<file path="config.mk">
export PLATFORM = asap7
export DESIGN_NAME = keypad_scan_4x4
export DESIGN_NICKNAME = d
export VERILOG_FILES = /design/src/rtl/keypad_scan_4x4.sv
export SDC_FILE = /design/constraint.sdc
export NUM_CORES = 1
export LEC_CHECK = 0
export ABC_AREA = 1
export BUFFER_PORTS_ARGS = -buffer_cell BUFx4_ASAP7_75t_R
export CORE_UTILIZATION = 55
export CORNER = WC
export CTS_BUF_LIST = BUFx2_ASAP7_75t_R BUFx4_ASAP7_75t_R BUFx8_ASAP7_75t_R
export CTS_CLUSTER_SIZE = 8
export DETAILED_ROUTE_END_ITERATION = 16
export GPL_ROUTABILITY_DRIVEN = 0
export PLACE_DENSITY = 0.86
export SYNTH_ARGS = -nofsm -noshare
export SYNTH_HDL_FRONTEND = slang
export SYNTH_SLANG_ARGS = --single-unit
</file>
<file path="constraint.sdc">
# times in ps, capacitances in fF
create_clock -name clk -period 466 [get_ports clk]
set_input_delay 23.3 -clock clk [delete_from_list [all_inputs] [get_ports clk]]
set_output_delay 23.3 -clock clk [all_outputs]
set_load 0.5 [all_outputs]
</file>
<file path="src/rtl/keypad_scan_4x4.sv">
// rtl/keypad_scan_4x4.sv - 4x4 matrix keypad row scanner with press/release debounce
// One key is tracked at a time; rollover is deliberately not supported.
module keypad_scan_4x4 #(
  parameter logic [19:0] T_SCAN = 20'd50_000,
  parameter logic [19:0] T_DB   = 20'd1_000_000
) (
  input  logic       clk,
  input  logic       rst,
  output logic [3:0] row_n,
  input  logic [3:0] col_n,
  output logic [3:0] key_code,
  output logic       key_valid,
  output logic       key_down
);

  typedef enum logic [1:0] {SCAN, DEBOUNCE, PRESSED, RELEASE} state_t;

  state_t      state, state_nxt;
  logic [19:0] cnt, cnt_nxt;
  logic [1:0]  r, r_nxt;
  logic [1:0]  c, c_nxt;
  logic [3:0]  sync_q, col_s;
  logic [3:0]  code_nxt;
  logic        valid_nxt, down_nxt;
  logic [1:0]  low_idx;
  logic        col_up, scan_end, db_end;

  always_ff @(posedge clk or posedge rst) begin
    if (rst) begin
      sync_q <= 4'hF;
      col_s  <= 4'hF;
    end else begin
      sync_q <= col_n;
      col_s  <= sync_q;
    end
  end

  assign row_n    = ~(4'b0001 << r);
  assign col_up   = col_s[c];
  assign scan_end = (cnt == T_SCAN - 20'd1);
  assign db_end   = (cnt == T_DB - 20'd1);

  // lowest-index low column wins when several keys share the row
  always_comb begin
    low_idx = 2'd3;
    if (!col_s[0])      low_idx = 2'd0;
    else if (!col_s[1]) low_idx = 2'd1;
    else if (!col_s[2]) low_idx = 2'd2;
  end

  always_ff @(posedge clk or posedge rst) begin
    if (rst) begin
      state     <= SCAN;
      cnt       <= 20'd0;
      r         <= 2'd0;
      c         <= 2'd0;
      key_code  <= 4'h0;
      key_valid <= 1'b0;
      key_down  <= 1'b0;
    end else begin
      state     <= state_nxt;
      cnt       <= cnt_nxt;
      r         <= r_nxt;
      c         <= c_nxt;
      key_code  <= code_nxt;
      key_valid <= valid_nxt;
      key_down  <= down_nxt;
    end
  end

  always_comb begin
    state_nxt = state;
    cnt_nxt   = cnt + 20'd1;
    r_nxt     = r;
    c_nxt     = c;
    code_nxt  = key_code;
    valid_nxt = 1'b0;
    down_nxt  = key_down;
    case (state)
      SCAN: begin
        if (scan_end) begin
          cnt_nxt = 20'd0;
          if (&col_s) begin
            r_nxt = r + 2'd1;
          end else begin
            c_nxt     = low_idx;
            state_nxt = DEBOUNCE;
          end
        end
      end
      DEBOUNCE: begin
        if (col_up) begin
          state_nxt = SCAN;
          cnt_nxt   = 20'd0;
        end else if (db_end) begin
          state_nxt = PRESSED;
          cnt_nxt   = 20'd0;
          code_nxt  = {r, c};
          valid_nxt = 1'b1;
          down_nxt  = 1'b1;
        end
      end
      PRESSED: begin
        cnt_nxt = 20'd0;
        if (col_up) state_nxt = RELEASE;
      end
      RELEASE: begin
        // a short release glitch returns to PRESSED without a second strobe
        if (!col_up) begin
          state_nxt = PRESSED;
          cnt_nxt   = 20'd0;
        end else if (db_end) begin
          state_nxt = SCAN;
          cnt_nxt   = 20'd0;
          r_nxt     = r + 2'd1;
          down_nxt  = 1'b0;
        end
      end
      default: begin
        state_nxt = SCAN;
        cnt_nxt   = 20'd0;
      end
    endcase
  end

endmodule

</file>
==> summary.txt, run 1 <==
Global routing
  • Vias in the first global route: 2084
  • Pin count of the biggest net entering global routing: 28
  • All-Layer GR Usage: 0.0687
  • GR Overflow Total: 0
  • First-pass GRT wire length: 891 um

Timing
  • Actual slew at the worst max-slew pin: 198 ps
  • Hold WS: 12.7 ps
  • Final Hold Fails: 0
  • Skew final: 9.29 ps
  • Setup violators final: 0
  • Max-slew violation count: 0
  • Crit share post-route: 0.962
  • Fmax: 2.23 GHz
  • Relative slew slack: 0.382
  • Tmin final: 448 ps

Drt
  • Residual DRC count: 0
  • DR vias/cell: 5.55
  • Routed Wire Length: 525 um
  • Final ANT Viol Nets: 0
  • Via count: 2253
  • Wire per inst: 1.29 um
  • Initial drt markers: 64
  • Drt pass-1 iters: 3

Cells and area
  • Area of the multi-input gates: 17.2 um2
  • Layout Nets: 353
  • Share of layout cells above drive strength 1: 0.302
  • Ant. Diodes: 0
  • Finished Core Util: 0.702
  • Fillcell total: 305
  • Final Cell Area: 43.3 um2
  • Layout Area Growth over Synthesis: 24.5%
  • FF/Latch Area: 15.2 um2

Die
  • Die ar.: 99.1 um2
  • Die Span X: 9.95 um
  • Initial core utilization: 0.564
  • Io pins: 16
  • Core ar.: 61.7 um2
  • Num rows: 29
  • Die height: 9.95 um

Power and ir drop
  • Sequential power share: 0.509
  • Pwr dens: 2260 mW/mm2
  • Switching share of power: 0.310
  • VDD IR max: 728 uV
  • Internal: 0.0000671 W
  • Leakage power: 510 nW
  • Switching power: 0.0000304 W
  • Comb pwr share: 0.083
  • Clock power frac: 0.408

Placed design
  • DP Area: 41.0 um2
  • Dpl hpwl: 413 um
  • Port Buf Inserts: 15

Critical path
  • Kind of critical path: reg2reg
  • R2R depth: 9
  • Slowest-stage cell, CP: DFFASRHQNx1
  • Crit path DAT: 501 ps
  • CP most frequent cell: NOR2x1
  • R2R Setup Slk: 18 ps
  • Critical path capture point type: register
  • Worst-path fanout max: 6
  • CP Data Required Time: 518 ps
  • Worst path top cell family by delay: simple AND/OR/NAND/NOR gates
  • Worst stage delay on the critical path: 103 ps
  • FF-to-FF End: cnt[5]
  • Cell Chain, Critical Path: NOR2x1, BUFx2, NAND3x1, NOR3x1, NOR2x1, INVx1, NAND2x2, BUFx6f, AND3x4
  • CP startpoint kind: register
  • Buf+Inv Stages, Crit Path: 3
  • Reg2Reg Launch Point: cnt[2]

Synthesis
  • Syn avg cell area: 0.141 um2
  • Gate count of the mapped netlist: 246
  • Synth Register Bits: 40
  • Post-Syn Area: 34.8 um2
  • Sequential area share after synthesis: 0.436
  • Count of different cell masters after synthesis: 30
  • Yosys synthesis warning count: 1

Job
  • MaxCap Viol Count: 0

Clock network
  • Clock tree from TritonCTS: done
  • CTS sink count: 40
  • CTS Buffer Depth: 2
  • CTS Buf Count: 5
  • Root Buffer: BUFx2
  • H-tree lvl count: 2
  • Worst-path clk slew: 57 ps
  • Later-pin clock latency in the skew report: 80 ps

Status
  • Status: finished clean

Min path
  • Hold/Removal Path Class: in2async
==> layout make-up <==
type | instances | share of cell area
Multi-Input combinational cell | 160 | 0.398
Sequential cell | 40 | 0.350
Timing Repair Buffer | 59 | 0.114
Inverter | 41 | 0.0434
Tie cell | 40 | 0.0404
Tap cell | 58 | 0.0390
Clock buffer | 6 | 0.0125
Clock inverter | 2 | 0.00269
==> registers in the layout, summed over array words and instances, names as in the netlist <==
signal     flops
c              2
cnt           20
col_s          4
key_code       4
key_down       1
key_valid      1
r              2
state          2
sync_q         4
==> cell usage in the layout (no fill, tap or decap), types with 7 or more instances in the layout <==
cell          n
DFFASRHQNx1  40
TIEHIx1      40
AO21x1       12
OAI21x1      15
NOR2x1       42
AND2x2        7
BUFx2        44
NAND3x1       7
NAND2x1      30
AND3x1        7
AND3x4        7
INVx1        37
BUFx4        15
==> logic make-up after synthesis <==
kind of cell	Yosys count	synth area share
and+or+nand+nor	116	0.349
buffers and inverters	45	0.0691
AOI/OAI and AO/OA	38	0.117
xor gates and xnor gates	6	0.0276
other	1	0.00126
DFF	40	0.436
==> timing repair <==
| item | CTS | global route |
|---|---|---|
| endpoints found under the setup margin | 0 | 15 |
| hold buffers | 13 | 0 |
| resized for setup | 0 | 2 |
| endpoints found under the hold margin | 22 | 0 |
| setup buffers | 0 | 8 |
==> tightest hold or removal path, delay by kind of cell <==
family	cells	cell delay, ps
buffers and inverters	3	131
==> metrics by stage <==
step	total power [W]	setup TNS, ps	instances	worst slack, ps
CTS	0.0000982	0	398	4.35
finish	0.0000980	0	406	17.8
detailed placement	0.0000581	0	377	12.4
global placement	0.0000580	0	377	18.5
floorplan	0.0000566	0	285	5.80
global route	0.000102	-1.08	406	-1.08
==> power by group through the flow <==
stage | logic (W) | registers, W | clock network, W
5_1_grt | 0.00000871 | 0.0000499 | 0.0000432
3_5_place_dp | 0.00000658 | 0.0000515 | 0
4_1_cts | 0.00000799 | 0.0000499 | 0.0000403
3_3_place_gp | 0.00000650 | 0.0000515 | 0
6_report | 0.00000810 | 0.0000499 | 0.0000400
2_1_floorplan | 0.00000506 | 0.0000515 | 0
==> layer usage <==
layer | GRT usage | vias up | wire length, um
M3 | 0.138 | 86 | 268
M6 | 0 | 0 | 0
M7 | 0 | - | 0
M1 | - | 923 | -
M2 | 0.156 | 1233 | 203
M5 | 0.0229 | 0 | 13
M4 | 0.0170 | 11 | 39
==> worst max-delay path by stage <==
stage,cells after the start,startpoint,endpoint
after floorplan,10,cnt[0],cnt[11]
after global placement,10,cnt[3],r[0]
after detailed placement,10,cnt[3],r[0]
after CTS,10,cnt[1],cnt[5]
after global routing,10,cnt[15],r[1]
final,9,cnt[2],cnt[5]
==> cells in the mapped netlist <==
cell,instances,share of area
NOR2x1,43,0.11
DFFASRHQNx1,40,0.44
INVx1,38,0.048
NAND2x1,30,0.075
OAI21x1,15,0.050
AO21x1,12,0.030
AND2x2,7,0.018
AND3x1,7,0.018
AND3x4,7,0.041
NAND3x1,7,0.032
AOI21x1,5,0.017
NAND2x2,5,0.021
OA21x2,4,0.012
NOR3x1,3,0.014
XNOR2x2,3,0.014
XOR2x2,3,0.014
INVx2,2,0.0034
NOR2x2,2,0.0084
OR2x2,2,0.0050
AOI22x1,1,0.0042
BUFx12f,1,0.0075
BUFx2,1,0.0021
BUFx3,1,0.0025
BUFx4f,1,0.0034
INVx4,1,0.0025
OAI22x1,1,0.0042
OR3x1,1,0.0025
OR4x1,1,0.0029
OR5x1,1,0.0034
TIEHIx1,1,0.0013
Note: power is estimated with default switching activity, not from simulation.
==> run 2: changes to the inputs <==
--- a/config.mk
+++ b/config.mk
@@ -13,7 +13,7 @@
 export CTS_CLUSTER_SIZE = 8
 export DETAILED_ROUTE_END_ITERATION = 16
 export GPL_ROUTABILITY_DRIVEN = 0
-export PLACE_DENSITY = 0.86
+export PLACE_DENSITY_LB_ADDON = 0.12
 export SYNTH_ARGS = -nofsm -noshare
 export SYNTH_HDL_FRONTEND = slang
 export SYNTH_SLANG_ARGS = --single-unit
==> run 2 against run 1 <==
Wire length up 3.4%; register-to-register slack worse by 3 ps; count of clock-buffer cells in the layout down 1; clock skew down 0.23 ps; largest cell class unchanged.
==> summary.txt, run 2 (synthesized netlist as in run 1, its figures left out) <==
Drt
  • Residual DRC count: 0
  • Drt pass-1 iters: 4
  • Routed Wire Length: 543 um
  • Final ANT Viol Nets: 0
  • Initial drt markers: 28
  • Via count: 2272
  • DR vias/cell: 5.65
  • Wire per inst: 1.35 um

Timing
  • Hold WS: 12.8 ps
  • Crit share post-route: 0.968
  • Final Hold Fails: 0
  • Setup ws final: 14.9 ps
  • Setup violators final: 0
  • Fmax: 2.22 GHz
  • Skew final: 9.06 ps
  • Actual slew at the worst max-slew pin: 188 ps
  • Relative slew slack: 0.411
  • Max-slew violation count: 0
  • Tmin final: 451 ps
  • Setup tns final: 0 ps

Die
  • Die height: 9.95 um
  • Die ar.: 99.1 um2
  • Num rows: 29
  • Io pins: 16
  • Die Span X: 9.95 um
  • Core ar.: 61.7 um2
  • Initial core utilization: 0.564

Clock network
  • H-tree lvl count: 2
  • CTS Buffer Depth: 2
  • Later-pin clock latency in the skew report: 80 ps
  • Clock tree from TritonCTS: done
  • Root Buffer: BUFx2
  • CTS Buf Count: 5
  • Worst-path clk slew: 61 ps
  • CTS sink count: 40

Cells and area
  • Top reg by flops: cnt
  • Layout Nets: 349
  • Most frequent cells in the layout: 42 x NOR2x1, 41 x BUFx2, 40 x DFFASRHQNx1, 40 x TIEHIx1, 36 x INVx1
  • Final Cell Area: 42.9 um2
  • Share of layout cells above drive strength 1: 0.297
  • Ant. Diodes: 0
  • Layout Area Growth over Synthesis: 23.3%
  • Fillcell total: 341
  • Commonest non-fill, non-tap cell in the layout: NOR2x1
  • Max FFs per register: 20
  • FF/Latch Area: 15.2 um2
  • Post-Layout Cell Count: 402
  • Area of the multi-input gates: 17.2 um2

Power and ir drop
  • Comb pwr share: 0.086
  • VDD IR max: 1120 uV
  • Switching power: 0.0000324 W
  • Leakage power: 500 nW
  • Sequential power share: 0.522
  • Clock power frac: 0.392
  • Internal: 0.0000627 W
  • Pwr dens: 2230 mW/mm2
  • Switching share of power: 0.339

Placed design
  • DP Area: 41.0 um2
  • Dpl hpwl: 414 um
  • Setup WS pre-CTS: 8.96 ps
  • Placed insts: 377
  • Port Buf Inserts: 15

Critical path
  • Critical path capture point type: register
  • Kind of critical path: reg2reg
  • CP startpoint kind: register
  • Worst-path fanout max: 7
  • Crit path DAT: 504 ps
  • R2R Setup Slk: 15 ps
  • CP Data Required Time: 519 ps

Global routing
  • M3 GRT Util: 0.144
  • Pin count of the biggest net entering global routing: 26
  • Vias in the first global route: 2134
  • First-pass GRT wire length: 927 um
  • Grt M4 use: 0.0199
  • GRT M2 Usage: 0.169
  • GR Overflow Total: 0
  • GRT busiest layer: M2
  • All-Layer GR Usage: 0.0715

Min path
  • Hold/Removal Path Class: in2async

Job
  • MaxCap Viol Count: 0

Status
  • Status: finished clean
-- run 2: cell count changes in the layout (fill, tap and decap cells not counted), sizes merged --
cell / previous run / this run
BUF: 65 / 60
INV: 43 / 44
-- run 2: cell type report --
type | count | area share
clock buffer | 5 | 0.00850
clock inverter | 3 | 0.00510
tap | 58 | 0.0394
tie | 40 | 0.0408
inverter | 41 | 0.0442
multi-input combinational | 160 | 0.402
timing repair buffer | 55 | 0.106
sequential | 40 | 0.354
-- run 2: repair_timing --
| item | 4_1_cts | 5_1_grt |
|---|---|---|
| resized for setup | 0 | 3 |
| pin swaps | 0 | 2 |
| setup endpoints to repair | 1 | 17 |
| hold endpoints to repair | 20 | 0 |
| setup buffers | 1 | 3 |
| hold buffers | 13 | 0 |
-- run 2: critical path: stages (launching register included) --
cell         delay (ps)
DFFASRHQNx1         111
BUFx3                49
OR2x2                40
AOI21x1              19
OAI21x1              28
NAND2x1              34
NAND2x2              24
NAND2x2              37
BUFx2                43
AND3x4               37
-- run 2: final timing paths --
kind / from / end / cells past startpoint
max in group asynchronous: rst / cnt[8] / 4
setup reg to reg: c[0] / cnt[14] / 9
hold reg to reg: sync_q[3] / col_s[3] / 1
min in group clk: col_n[0] / sync_q[0] / 4
setup / recovery: c[0] / cnt[14] / 9
hold / removal: rst / cnt[13] / 3
-- run 2: per-stage QoR --
stage	util	total power (W)
finish	0.695	0.0000956
global route	0.695	0.0000994
CTS	0.689	0.0000966
floorplan	-	0.0000566
global placement	0.663	0.0000581
detailed placement	0.663	0.0000581
-- run 2: power by group through the flow --
stage	sequential, W	clock [W]	combinational (W)
floorplan	0.0000515	0	0.00000506
global placement	0.0000515	0	0.00000655
detailed placement	0.0000515	0	0.00000661
CTS	0.0000499	0.0000387	0.00000803
global route	0.0000500	0.0000407	0.00000876
finish	0.0000499	0.0000375	0.00000820
-- run 2: routing by layer --
layer | vias up | wire length, um
M1 | 915 | -
M7 | - | 0
M2 | 1253 | 218
M6 | 0 | 0
M5 | 0 | 7
M4 | 8 | 47
M3 | 96 | 270
==> run 3: changes to the inputs <==
--- a/config.mk
+++ b/config.mk
@@ -9,11 +9,11 @@
 export BUFFER_PORTS_ARGS = -buffer_cell BUFx4_ASAP7_75t_R
 export CORE_UTILIZATION = 55
 export CORNER = WC
-export CTS_BUF_LIST = BUFx2_ASAP7_75t_R BUFx4_ASAP7_75t_R BUFx8_ASAP7_75t_R
+export CTS_BUF_LIST = BUFx8_ASAP7_75t_R
 export CTS_CLUSTER_SIZE = 8
 export DETAILED_ROUTE_END_ITERATION = 16
 export GPL_ROUTABILITY_DRIVEN = 0
-export PLACE_DENSITY_LB_ADDON = 0.12
+export PLACE_DENSITY = 0.78
 export SYNTH_ARGS = -nofsm -noshare
 export SYNTH_HDL_FRONTEND = slang
 export SYNTH_SLANG_ARGS = --single-unit
==> run 3 against run 2 <==
Cell count decreased by 1.0%; sequential share of layout area unchanged; worst hold slack got worse by 13 ps; largest cell class unchanged.
==> summary.txt, run 3 (synthesized netlist as in run 1, its figures left out) <==
Cells and area
  • Top reg by flops: cnt
  • Most frequent cells in the layout: 43 x NOR2x1, 40 x DFFASRHQNx1, 40 x TIEHIx1
  • Layout Nets: 345
  • Area of the multi-input gates: 17.2 um2
  • Layout Area Growth over Synthesis: 23.3%
  • FF/Latch Area: 15.2 um2
  • Commonest non-fill, non-tap cell in the layout: NOR2x1
  • Ant. Diodes: 0
  • Share of layout cells above drive strength 1: 0.279
  • Max FFs per register: 20
  • Fillcell total: 332

Drt
  • Routed Wire Length: 515 um
  • DR vias/cell: 5.47
  • Initial drt markers: 18
  • Final ANT Viol Nets: 0
  • Drt pass-1 iters: 2
  • Wire per inst: 1.29 um
  • Via count: 2179
  • Residual DRC count: 0

Critical path
  • Crit path DAT: 484 ps
  • Critical path capture point type: register
  • Worst stage delay on the critical path: 103 ps
  • Kind of critical path: reg2reg
  • Cell Chain, Critical Path: NOR2x1, NAND2x2, INVx4, NAND2x2, NOR2x1, NAND2x2, BUFx2, NAND2x1, NAND2x1, XOR2x2
  • Slowest-stage cell, CP: DFFASRHQNx1
  • Worst-path fanout max: 4
  • CP startpoint kind: register
  • CP most frequent cell: NAND2x2
  • CP Data Required Time: 505 ps

Clock network
  • CTS Buf Count: 5
  • CTS sink count: 40
  • Clock tree from TritonCTS: done
  • CTS Buffer Depth: 2
  • Later-pin clock latency in the skew report: 67 ps
  • Worst-path clk slew: 24 ps
  • Root Buffer: BUFx8
  • H-tree lvl count: 2

Timing
  • Final Hold Fails: 0
  • Max-slew violation count: 0
  • Relative slew slack: 0.500
  • Hold WS: 0.132 ps
  • Skew final: 3.64 ps
  • RSZ-0062 raised after global routing: false
  • Setup tns final: 0 ps
  • Fmax: 2.24 GHz
  • Tmin final: 445 ps
  • Crit share post-route: 0.956
  • Setup ws final: 20.5 ps
  • Setup violators final: 0
  • Actual slew at the worst max-slew pin: 160 ps

Die
  • Die Span X: 9.95 um
  • Core ar.: 61.7 um2
  • Io pins: 16
  • Initial core utilization: 0.564
  • Die ar.: 99.1 um2
  • Die height: 9.95 um
  • Num rows: 29

Placed design
  • Setup WS pre-CTS: 13.0 ps
  • Port Buf Inserts: 15
  • Dpl hpwl: 409 um

Min path
  • Hold/Removal Path Class: in2async

Global routing
  • First-pass GRT wire length: 893 um
  • Vias in the first global route: 2111
  • GR Overflow Total: 0
  • Pin count of the biggest net entering global routing: 22
  • All-Layer GR Usage: 0.0693

Status
  • Status: finished clean

Power and ir drop
  • Pwr dens: 2660 mW/mm2
  • Leakage power: 499 nW
  • VDD IR max: 1400 uV

Job
  • MaxCap Viol Count: 0
-- run 3: layer usage --
metal	vias up	wire (um)	part of all wire	global-route usage
M7	-	0	0	0
M6	0	0	0	0
M5	0	7	0.014	0.0160
M4	8	47	0.091	0.0232
M3	100	257	0.50	0.143
M2	1163	202	0.39	0.155
M1	908	-	-	-
-- run 3: where the power goes --
part / switching, W / internal, W
Clock: 0.0000261 / 0.0000300
Combinational: 0.00000500 / 0.00000222
Sequential: 0.000000524 / 0.0000498
Total: 0.0000317 / 0.0000820
-- run 3: worst max-delay path, delay by kind of cell (launching register included) --
kind | cells | cell delay [ps]
buffers and inverters | 2 | 60
XOR/XNOR | 1 | 52
flip-flops | 1 | 103
AND/OR/NAND/NOR | 7 | 201
-- run 3: final timing paths --
check                                from   endpoint  slack, ps  depth (start not counted)
worst min-delay path                  rst     cnt[0]        0.1                          2
worst min register to register  sync_q[0]   col_s[0]         68                          1
min in group clk                 col_n[2]  sync_q[2]         21                          3
worst max-delay path               cnt[3]       r[0]         21                         10
max in group asynchronous             rst    cnt[12]        309                          3
worst max register to register     cnt[3]       r[0]         21                         10
-- run 3: what timing repair did --
item                                    CTS  global route
hold buffers                              8             0
hold endpoints to repair                  4             0
setup buffers                             0             2
gates resized for setup                   0             0
endpoints found under the setup margin    0             2
-- run 3: layout make-up --
cell class / instances / share of cell area
Inverter: 41 / 0.0438
Tie cell: 40 / 0.0408
Clock buffer: 5 / 0.0204
Multi-Input combinational cell: 160 / 0.401
Clock inverter: 3 / 0.00408
Tap cell: 58 / 0.0394
Sequential cell: 40 / 0.354
Timing Repair Buffer: 51 / 0.0972
-- run 3: stage by stage --
step | cells | total power, W | area [um2] | util
2_1_floorplan | 285 | 0.0000566 | 36.5 | -
3_3_place_gp | 380 | 0.0000580 | 41.1 | 0.666
3_5_place_dp | 380 | 0.0000581 | 41.1 | 0.666
4_1_cts | 396 | 0.000115 | 42.7 | 0.692
5_1_grt | 398 | 0.000118 | 42.9 | 0.695
6_report | 398 | 0.000114 | 42.9 | 0.695
